--- src/rtl/fp32_seq_divider_if.sv ---
// Handshake bundle for fp32_seq_divider.
//   Input side : in_valid, in_ready, Dividend, Divisor
//   Output side: out_valid, out_ready, Quotient
//                (plus Flags = {invalid, div_by_zero, overflow, underflow}
//                 when FP_DIV_EXC_FLAGS_EN is defined)
// The slave modport is the divider; the master modport is whoever feeds
// operands and consumes results.
interface fp32_seq_divider_if;
  logic        in_valid;
  logic        in_ready;
  logic [31:0] Dividend;
  logic [31:0] Divisor;
  logic        out_valid;
  logic        out_ready;
  logic [31:0] Quotient;
`ifdef FP_DIV_EXC_FLAGS_EN
  logic [3:0]  Flags;
`endif

  modport slave (
    input  in_valid, Dividend, Divisor, out_ready,
    output in_ready, out_valid, Quotient
`ifdef FP_DIV_EXC_FLAGS_EN
    , output Flags
`endif
  );

  modport master (
    output in_valid, Dividend, Divisor, out_ready,
    input  in_ready, out_valid, Quotient
`ifdef FP_DIV_EXC_FLAGS_EN
    , input Flags
`endif
  );
endinterface

--- src/rtl/fp32_seq_divider.sv ---
// Iterative IEEE-754 single-precision divider, Quotient = Dividend / Divisor.
// Restoring radix-2 mantissa division producing BITS_PER_CYCLE (1 or 2)
// quotient bits per clock, 26 bits in total (24 + guard + round), with the
// final remainder as sticky. Round-to-nearest-even; subnormals flushed to zero.
// Ports:
//   clk, rst_n  rising-edge clock, asynchronous active-low reset
//   bus         fp32_seq_divider_if.slave: in_valid/in_ready + Dividend/Divisor,
//               out_valid/out_ready + Quotient (Flags when FP_DIV_EXC_FLAGS_EN)
// Optional feature: define FP_DIV_EXC_FLAGS_EN to add the Flags output
// {invalid, div_by_zero, overflow, underflow}, valid with out_valid.
module fp32_seq_divider #(
  parameter int BITS_PER_CYCLE = 1
) (
  input logic                 clk,
  input logic                 rst_n,
  fp32_seq_divider_if.slave   bus
);

  localparam int         ITER_CYCLES = 26 / BITS_PER_CYCLE;
  localparam logic [4:0] LAST_CNT    = 5'(ITER_CYCLES - 1);

  typedef enum logic [2:0] {IDLE, PREP, ITER, ROUND, DONE} state_e;

  state_e             state_q, state_d;
  logic [31:0]        opa_q, opa_d, opb_q, opb_d;
  logic               sign_q, sign_d;
  logic signed [9:0]  exp_q, exp_d;
  logic [23:0]        mb_q, mb_d;
  logic [25:0]        rem_q, rem_d;
  logic [25:0]        quo_q, quo_d;
  logic [4:0]         cnt_q, cnt_d;
  logic               special_q, special_d;
  logic [31:0]        res_q, res_d;
`ifdef FP_DIV_EXC_FLAGS_EN
  logic [3:0]         flags_q, flags_d;
`endif

  // Operand classification (exponent field 0 counts as zero).
  logic a_zero, b_zero, a_inf, b_inf, a_nan, b_nan;
  assign a_zero = (opa_q[30:23] == 8'h00);
  assign b_zero = (opb_q[30:23] == 8'h00);
  assign a_inf  = (opa_q[30:23] == 8'hFF) && (opa_q[22:0] == 23'd0);
  assign b_inf  = (opb_q[30:23] == 8'hFF) && (opb_q[22:0] == 23'd0);
  assign a_nan  = (opa_q[30:23] == 8'hFF) && (opa_q[22:0] != 23'd0);
  assign b_nan  = (opb_q[30:23] == 8'hFF) && (opb_q[22:0] != 23'd0);

  // One ITER cycle worth of restoring steps; quotient bits enter at the LSB
  // so after 26 steps quo[25] carries weight 2^0.
  logic [25:0] rem_step, quo_step;
  always_comb begin
    rem_step = rem_q;
    quo_step = quo_q;
    for (int i = 0; i < BITS_PER_CYCLE; i++) begin
      if (rem_step >= {2'b00, mb_q}) begin
        rem_step = (rem_step - {2'b00, mb_q}) << 1;
        quo_step = {quo_step[24:0], 1'b1};
      end else begin
        rem_step = rem_step << 1;
        quo_step = {quo_step[24:0], 1'b0};
      end
    end
  end

  // Normalise and round. A quotient below 1.0 drops one bit, so guard moves
  // down one place and the remainder alone covers everything past it.
  logic signed [9:0] norm_exp, fin_exp;
  logic [23:0]       mant_pre;
  logic [24:0]       mant_rnd;
  logic [22:0]       fin_mant;
  logic              guard, rest, round_up;
  always_comb begin
    norm_exp = exp_q;
    mant_pre = quo_q[25:2];
    guard    = quo_q[1];
    rest     = quo_q[0] | (rem_q != 26'd0);
    if (!quo_q[25]) begin
      norm_exp = exp_q - 10'sd1;
      mant_pre = quo_q[24:1];
      guard    = quo_q[0];
      rest     = (rem_q != 26'd0);
    end
    round_up = guard & (rest | mant_pre[0]);
    mant_rnd = {1'b0, mant_pre} + 25'(round_up);
    fin_exp  = norm_exp;
    fin_mant = mant_rnd[22:0];
    if (mant_rnd[24]) begin
      fin_exp  = norm_exp + 10'sd1;
      fin_mant = mant_rnd[23:1];
    end
  end

  always_comb begin
    // NOTE: every combinational output gets a default first so no path
    // through the case statement leaves it unassigned and infers a latch.
    state_d   = state_q;
    opa_d     = opa_q;
    opb_d     = opb_q;
    sign_d    = sign_q;
    exp_d     = exp_q;
    mb_d      = mb_q;
    rem_d     = rem_q;
    quo_d     = quo_q;
    cnt_d     = cnt_q;
    special_d = special_q;
    res_d     = res_q;
`ifdef FP_DIV_EXC_FLAGS_EN
    flags_d   = flags_q;
`endif
    unique case (state_q)
      IDLE: begin
        if (bus.in_valid) begin
          opa_d   = bus.Dividend;
          opb_d   = bus.Divisor;
          state_d = PREP;
        end
      end
      PREP: begin
        sign_d    = opa_q[31] ^ opb_q[31];
        exp_d     = $signed({2'b00, opa_q[30:23]}) - $signed({2'b00, opb_q[30:23]}) + 10'sd127;
        mb_d      = {1'b1, opb_q[22:0]};
        rem_d     = {3'b001, opa_q[22:0]};
        quo_d     = '0;
        cnt_d     = '0;
        special_d = 1'b1;
`ifdef FP_DIV_EXC_FLAGS_EN
        flags_d   = 4'b0000;
`endif
        if (a_nan || b_nan || (a_zero && b_zero) || (a_inf && b_inf)) begin
          res_d = 32'h7FC0_0000;
`ifdef FP_DIV_EXC_FLAGS_EN
          flags_d = 4'b1000;
`endif
        end else if (a_inf) begin
          res_d = {opa_q[31] ^ opb_q[31], 8'hFF, 23'd0};
        end else if (b_zero) begin
          res_d = {opa_q[31] ^ opb_q[31], 8'hFF, 23'd0};
`ifdef FP_DIV_EXC_FLAGS_EN
          flags_d = 4'b0100;
`endif
        end else if (b_inf || a_zero) begin
          res_d = {opa_q[31] ^ opb_q[31], 31'd0};
        end else begin
          special_d = 1'b0;
        end
        // Special results skip ITER and pass ROUND untouched (2-cycle latency).
        state_d = (special_d) ? ROUND : ITER;
      end
      ITER: begin
        rem_d = rem_step;
        quo_d = quo_step;
        cnt_d = cnt_q + 5'd1;
        if (cnt_q == LAST_CNT) state_d = ROUND;
      end
      ROUND: begin
        if (!special_q) begin
          if (fin_exp >= 10'sd255) begin
            res_d = {sign_q, 8'hFF, 23'd0};
`ifdef FP_DIV_EXC_FLAGS_EN
            flags_d = 4'b0010;
`endif
          end else if (fin_exp <= 10'sd0) begin
            // The quotient of two nonzero finites is nonzero, so any flush
            // here is an underflow.
            res_d = {sign_q, 31'd0};
`ifdef FP_DIV_EXC_FLAGS_EN
            flags_d = 4'b0001;
`endif
          end else begin
            res_d = {sign_q, fin_exp[7:0], fin_mant};
          end
        end
        state_d = DONE;
      end
      DONE: begin
        if (bus.out_ready) state_d = IDLE;
      end
      default: state_d = IDLE;
    endcase
  end

  // NOTE: datapath registers are plain flops, not memory, so resetting them
  // to zero is cheap and keeps Quotient defined out of reset.
  always_ff @(posedge clk or negedge rst_n) begin
    if (!rst_n) begin
      state_q   <= IDLE;
      opa_q     <= '0;
      opb_q     <= '0;
      sign_q    <= 1'b0;
      exp_q     <= '0;
      mb_q      <= '0;
      rem_q     <= '0;
      quo_q     <= '0;
      cnt_q     <= '0;
      special_q <= 1'b0;
      res_q     <= '0;
`ifdef FP_DIV_EXC_FLAGS_EN
      flags_q   <= '0;
`endif
    end else begin
      // NOTE: non-blocking assignments so every flop samples the values from
      // before this edge, independent of statement order.
      state_q   <= state_d;
      opa_q     <= opa_d;
      opb_q     <= opb_d;
      sign_q    <= sign_d;
      exp_q     <= exp_d;
      mb_q      <= mb_d;
      rem_q     <= rem_d;
      quo_q     <= quo_d;
      cnt_q     <= cnt_d;
      special_q <= special_d;
      res_q     <= res_d;
`ifdef FP_DIV_EXC_FLAGS_EN
      flags_q   <= flags_d;
`endif
    end
  end

  assign bus.in_ready  = (state_q == IDLE);
  assign bus.out_valid = (state_q == DONE);
  assign bus.Quotient  = res_q;
`ifdef FP_DIV_EXC_FLAGS_EN
  assign bus.Flags     = flags_q;
`endif

endmodule

--- src/flat_wrapper.sv ---
// flat-port wrapper written by rule: the top's interface ports become plain ports
module fp32_seq_divider_flat 
#(
  parameter int BITS_PER_CYCLE = 1
)
  (clk, rst_n, bus_in_valid, bus_Dividend, bus_Divisor, bus_out_ready, bus_in_ready, bus_out_valid, bus_Quotient);
  fp32_seq_divider_if bus_i ();
  input logic clk;
  input logic rst_n;
  input wire logic [$bits(bus_i.in_valid)-1:0] bus_in_valid;
  input wire logic [$bits(bus_i.Dividend)-1:0] bus_Dividend;
  input wire logic [$bits(bus_i.Divisor)-1:0] bus_Divisor;
  input wire logic [$bits(bus_i.out_ready)-1:0] bus_out_ready;
  output wire logic [$bits(bus_i.in_ready)-1:0] bus_in_ready;
  output wire logic [$bits(bus_i.out_valid)-1:0] bus_out_valid;
  output wire logic [$bits(bus_i.Quotient)-1:0] bus_Quotient;
  assign bus_i.in_valid = bus_in_valid;
  assign bus_i.Dividend = bus_Dividend;
  assign bus_i.Divisor = bus_Divisor;
  assign bus_i.out_ready = bus_out_ready;
  assign bus_in_ready = bus_i.in_ready;
  assign bus_out_valid = bus_i.out_valid;
  assign bus_Quotient = bus_i.Quotient;
  fp32_seq_divider #(.BITS_PER_CYCLE(BITS_PER_CYCLE)) u_core (.clk(clk), .rst_n(rst_n), .bus(bus_i));
endmodule
--- config.mk ---
export PLATFORM = ihp-sg13g2
export DESIGN_NAME = fp32_seq_divider_flat
export DESIGN_NICKNAME = d
export VERILOG_FILES = /design/src/rtl/fp32_seq_divider_if.sv /design/src/rtl/fp32_seq_divider.sv /design/src/flat_wrapper.sv
export SDC_FILE = /design/constraint.sdc
export NUM_CORES = 1
export LEC_CHECK = 0
export BUFFER_PORTS_ARGS = -buffer_cell sg13g2_buf_4
export CAP_MARGIN = 20
export CORE_MARGIN = 18
export CORE_UTILIZATION = 54
export CTS_CLUSTER_DIAMETER = 200
export DETAILED_ROUTE_END_ITERATION = 12
export PLACE_DENSITY = 0.75
export SLEW_MARGIN = 20
export SYNTH_ARGS = -nofsm -noshare
export SYNTH_HDL_FRONTEND = slang
export SYNTH_SLANG_ARGS = --single-unit
export TNS_END_PERCENT = 5
--- constraint.sdc ---
create_clock -name clk -period 2.3 [get_ports clk]
set_input_delay 0.46 -clock clk [delete_from_list [all_inputs] [get_ports clk]]
set_output_delay 0.46 -clock clk [all_outputs]
set_load 0.05 [all_outputs]
# [Yosys cells after proc, flatten, opt, wreduce, memory -nomap -nowiden]
# Cells that the tools add are included.
[word_totals] register_bits=192 in_bits=68 out_inout_bits=34 elab_cells=89
[classes] n_addsub=7 n_lt_le_gt_ge=3 eq_ne=12 muxes=29 bitwise_logic=4 n_reduce_logical=23
[op_table] op="two-way mux 32 bit" n=5
[op_table] op="case mux 26 bit (2 select lines)" n=2
[op_table] op="case mux 32 bit (2 select lines)" n=1
[op_table] op="two-way mux 31 bit" n=2
[op_table] op="logical NOT 23 bit" n=2
[op_table] op="nonzero test 23 bit" n=2
[op_table] op=">= comparator 26 x 24 -> 1 bit" n=1
[op_table] op="two-way mux 26 bit" n=1
[op_table] op="nonzero test 26 bit" n=1
[op_table] op="adder 24 x 1 -> 25 bit" n=1
[op_table] op="subtractor 25 x 24 -> 25 bit" n=1
[op_table] op="two-way mux 24 bit" n=1
[op_table] op="two-way mux 23 bit" n=1
[op_table] op="two-way mux 10 bit" n=2
[op_table] op="== test 8 bit (second input constant)" n=2
[op_table] op="logical NOT 8 bit" n=2
[op_table] op="case mux 3 bit (5 select lines)" n=1
[op_table] op="adder 10 x 2 -> 10 bit (second input constant)" n=1
[op_table] op="adder 10 x 8 -> 10 bit (second input constant)" n=1
[op_table] op=">= comparator 10 x 9 -> 1 bit (second input constant)" n=1
[op_table] op="less-or-equal comparator 10 x 1 -> 1 bit (second input constant)" n=1
[op_table] op="case mux 5 bit (2 select lines)" n=1
[op_table] op="subtractor 10 x 2 -> 10 bit (second input constant)" n=1
[op_table] op="two-way mux 1 bit" n=9
[op_table] op="other kinds (19)" n=35

# [Longest topological paths before layout]
[depth] depth_word=12 ltp_mapped=16 ltp_nobuf=11

# [Least setup slack after synthesis]
# OpenSTA, ideal clock, no wires.
[synth_timing] kind="register to register" startpoint="register u_core.quo_q[25]" endpoint="register u_core.res_q[5], in the netlist u_core.bus.Quotient[5]" setup_time_ns=0.128 t_arrival_ns=1.939 t_required_ns=2.172 path_slack_ns=0.234 stages_incl_launch_ff=16 path_buffers=4 period_less_slack_ns=2.066 path_cell_list="dfrbpq_1 -> buf_16 -> buf_16 -> mux2_1 -> nand4_1 -> nor4_2 -> and3_1 -> buf_4 -> and4_2 -> mux2_1 -> xor2_1 -> a21oi_2 -> and2_2 -> nand2_2 -> buf_8 -> o21ai_1"
[synth_between] elab_chain_cells=10 word_cells_on_any_way=16 cone_classes="add/sub (2); order compare (2); mux (10); bitwise (2)"
[synth_lines] item="from (decl)" line="fp32_seq_divider.sv:30" text="logic [25:0] quo_q, quo_d;"
[synth_lines] item="from (signal assigned)" line="fp32_seq_divider.sv:209" text="quo_q <= quo_d;"
[synth_lines] item="two-way mux 1 bit or two-way mux 24 bit (tied branches)" line="fp32_seq_divider.sv:76" text="if (!quo_q[25]) begin"
[synth_lines] item="bitwise OR 1 bit" line="fp32_seq_divider.sv:82" text="round_up = guard & (rest | mant_pre[0]);"
[synth_lines] item="AND 1 bit" line="fp32_seq_divider.sv:82"
[synth_lines] item="adder 24 x 1 -> 25 bit" line="fp32_seq_divider.sv:83" text="mant_rnd = {1'b0, mant_pre} + 25'(round_up);"
[synth_lines] item="two-way mux 10 bit" line="fp32_seq_divider.sv:86" text="if (mant_rnd[24]) begin"
[synth_lines] item="less-or-equal comparator 10 x 1 -> 1 bit" line="fp32_seq_divider.sv:161" text="end else if (fin_exp <= 10'sd0) begin"
[synth_lines] item="two-way mux 31 bit" line="fp32_seq_divider.sv:161"
[synth_lines] item="two-way mux 31 bit *" line="fp32_seq_divider.sv:156" text="if (fin_exp >= 10'sd255) begin"
[synth_lines] item="two-way mux 32 bit *" line="fp32_seq_divider.sv:155" text="if (!special_q) begin"
[synth_lines] item="case mux 32 bit (2 select lines) *" line="fp32_seq_divider.sv:109" text="unique case (state_q)"
[synth_lines] item="to (signal assigned)" line="fp32_seq_divider.sv:212" text="res_q <= res_d;"
[synth_lines] item="to (decl)" line="fp32_seq_divider.sv:33" text="logic [31:0] res_q, res_d;"
# Every way passes the cells marked *; elsewhere a longest branch is shown, timed or not. The select of a mux whose other input is x is not followed.
# A chain may end at the register's enable or synchronous reset.

# [Final worst setup path]
[layout_timing] startpoint="register u_core.rem_q[6]" endpoint="register u_core.rem_q[21]"
[layout_between] elab_chain_cells=3 word_cells_on_any_way=4 cone_classes="add/sub (1); order compare (1); mux (2)"
[layout_lines] item="from (decl)" line="fp32_seq_divider.sv:29" text="logic [25:0] rem_q, rem_d;"
[layout_lines] item="from (signal assigned)" line="fp32_seq_divider.sv:208" text="rem_q <= rem_d;"
[layout_lines] item="subtractor 25 x 24 -> 25 bit or >= comparator 26 x 24 -> 1 bit (tied branches)" line="fp32_seq_divider.sv:55, fp32_seq_divider.sv:54"
[layout_lines] item="two-way mux 26 bit *" line="fp32_seq_divider.sv:54" text="if (rem_step >= {2'b00, mb_q}) begin"
[layout_lines] item="case mux 26 bit (2 select lines) *" line="fp32_seq_divider.sv:109"
# Every way passes the cells marked *; elsewhere a longest branch is shown, timed or not.

==> metrics.yaml <==
timing:
  hold_violations: 0
  maxSlewViolCount: 0
  worstMarginPinSlew_ns: 0.361
  drv_fanout: 1
  finClkSkew_ns: 0.00605
  setup_ws_ns: 0.112
  fin_crit_sh: 0.951
  rsz0062_at_grt: "true"
  maxClockFrequency_mhz: 457
  relSlewSlack: 0.856
  period_minus_slack_ns: 2.19
  finalSetupViolations: 0
yosys:
  synth_nets: 1280
  syn-cell-area_um2: 20300
  synthCells: 1212
  synth_top_cell_by_area: "dfrbpq_1"
  synth_top_flop_cell: "dfrbpq_1"
  yosysUniqueCellTypes: 43
  synth_most_common_cell: "dfrbpq_1"
  ys_seq_area_frac: 0.463
  ys_top_cells_by_area: "dfrbpq_1 46%, mux2_1 8.8%, o21ai_1 5.5%"
  yosys_register_bits: 192
  yosysWarnings: 1
  synth_area_per_cell_um2: 16.8
  synth_commonest_cells: "192 x dfrbpq_1, 123 x o21ai_1, 98 x mux2_1"
  synth_top_area_share: 0.463
cells_and_area:
  drive_gt1_frac: 0.136
  finalNetCount: 1464
  antenna_cells: 0
  final_cell_area_um2: 23100
  final_cell_count_no_fill: 1394
  final_util: 0.620
  syn_to_final_growth_pct: 13.8
floorplanning:
  start_util: 0.545
  die_area_um2: 52900
  fp.dieW_um: 230
  die_height_um: 230
  num_tap_cells: 0
  fp-row-count: 51
  core_um2: 37300
  io_pins: 102
placement:
  dp_slack_ns: 0.0656
  dpl_cell_area_um2: 21600
  placedCellCount: 1345
  hpwlAfterDp_um: 30300
  port_buffers: 101
  place.gp.congestion: 0.530
global_routing:
  antenna_found_initial: 0
  grt_pass1_wl_um: 60300
  grt_pass1_vias: 9258
  track_usage: 0.0966
  grt_overflow: 0
  grt_max_degree: 17
power:
  p_comb_frac: 0.364
  switching_share: 0.314
  cell_internal_pwr_mw: 11.2
  powerDensity_nw_per_um2: 709
  switchingPower_mw: 5.14
  p_seq_frac: 0.449
  ir_drop_mv: 19.5
  power.leakage_nw: 1040
  clkPwrFrac: 0.187
setup_path:
  cp.arrival_ns: 2.42
  startpoint_type: "register"
  r2r-end: "u_core.rem_q[21]"
  crit_path_start: "u_core.rem_q[6]"
  ff2ff_setup_slack_ns: 0.11
  critPathCapture: "u_core.rem_q[21]"
  critPathCaptureType: "register"
  rr_startpoint: "u_core.rem_q[6]"
  rr_worst_depth: 12
  crit_fanout: 8
  crit_type: "register to register"
  required_ns: 2.53
clock_tree:
  cts_buffers: 49
  ctsHoldBuffers: 0
  cts_buffer_depth: 3
  htree_levels: 5
  cts_tree: "done"
  path_clk_slew_ns: 0.03
  clk_latency_ns: 0.37
  clockRootBuffer: "buf_8"
  cts_sinks: 192
detailed_routing:
  vias: 9172
  first_pass_iters: 4
  drc_errors: 0
  initialDrtViolationCount: 537
  viasPerCell: 6.58
  drt-total-wl_um: 38400
  ant_nets: 0
  wl_per_cell_um: 27.6
worst_hold_path:
  hp-start: "bus_Dividend[9]"
  hold_class: "input port to register"
run:
  max-cap-violations: 0
outcome:
  violations: "fanout limit"
  status: "finished with violations"
how the worst min path moves through the flow:
stage / to / slack (ns) / cells after the start
after floorplan: u_core.cnt_q[4] / 0.27 / 1
after global placement: u_core.exp_q[5] / 0.27 / 2
after detailed placement: u_core.exp_q[5] / 0.28 / 2
after CTS: u_core.opa_q[9] / 0.25 / 2
after global routing: u_core.opb_q[21] / 0.25 / 2
final: u_core.opa_q[9] / 0.28 / 2
through the flow:
step / hold slack, ns / total power [mW] / TNS [ns]
6_report: 0.277 / 16.4 / 0
5_1_grt: 0.247 / 17.3 / -0.168
4_1_cts: 0.252 / 16.4 / 0
3_5_place_dp: 0.275 / 13.3 / 0
3_3_place_gp: 0.273 / 13.1 / 0
2_1_floorplan: 0.271 / 11.8 / 0
placed cells by master, fill, tap and decap left out, drive strengths merged:
master,count
and3,9
nand4,15
or4,2
or3,6
a22oi,39
buf,282
a221oi,18
nand3b,3
a21oi,76
nor4,29
nor2b,36
dfrbpq,192
or2,13
nor3,28
nand2b,56
and2,18
o21ai,123
nor2,52
xnor2,60
a21o,17
xor2,15
and4,9
inv,69
mux4,1
nand2,100
mux2,107
nand3,19
power by group through the flow:
stage / combinational [mW] / clock (mW) / sequential (mW)
2_1_floorplan: 4.75 / 0 / 7.10
3_3_place_gp: 5.77 / 0 / 7.36
3_5_place_dp: 5.88 / 0 / 7.40
4_1_cts: 5.93 / 3.09 / 7.36
5_1_grt: 6.57 / 3.23 / 7.51
6_report: 5.97 / 3.07 / 7.36
layout make-up:
class	count	area [um^2]
multi-input combinational	851	9370
timing repair buffer	233	2480
inverter	69	376
clock buffer	49	1500
fill	1899	14200
sequential	192	9410
flip-flops by register name, indices dropped and copies added, names as in the netlist:
signal and count:
u_core.rem_q 26, u_core.special_q 1, u_core.opa_q 32, u_core.bus.Quotient 32, u_core.exp_q 10, u_core.sign_q 1, u_core.opb_q 32, u_core.state_q 3
u_core.mb_q 24, u_core.quo_q 26, u_core.cnt_q 5
logic make-up (layout without fill, tap and decap cells):
| family | Yosys count | after routing | synth area share |
|---|---|---|---|
| XOR/XNOR | 75 | 75 | 0.0536 |
| buffers and inverters | 169 | 351 | 0.0765 |
| multiplexers | 108 | 108 | 0.0982 |
| AND/OR/NAND/NOR | 395 | 395 | 0.175 |
| flip-flops | 192 | 192 | 0.463 |
| AO/OA/AOI/OAI | 273 | 273 | 0.134 |
timing repair:
item                                    4_1_cts  5_1_grt
setup buffers                                 0        0
resized for setup                             0       11
endpoints found under the setup margin        0       31
per-layer routing:
metal	global-route usage	vias up	wire length, um
Metal5	0	-	12
Metal4	0.000248	2	1650
Metal3	0.153	276	16800
Metal2	0.242	4182	20000
Metal1	-	4712	-
critical path, stage by stage, from the launching register on:
cell	delay, ns
dfrbpq_1	0.23
nand2b_1	0.14
o21ai_1	0.17
nor4_1	0.10
nor4_1	0.22
a21o_2	0.19
o21ai_1	0.11
a21oi_1	0.12
a21o_2	0.18
buf_1	0.13
nand2_2	0.15
and4_1	0.15
nor4_1	0.14
Power figures use the tool's default switching activity.
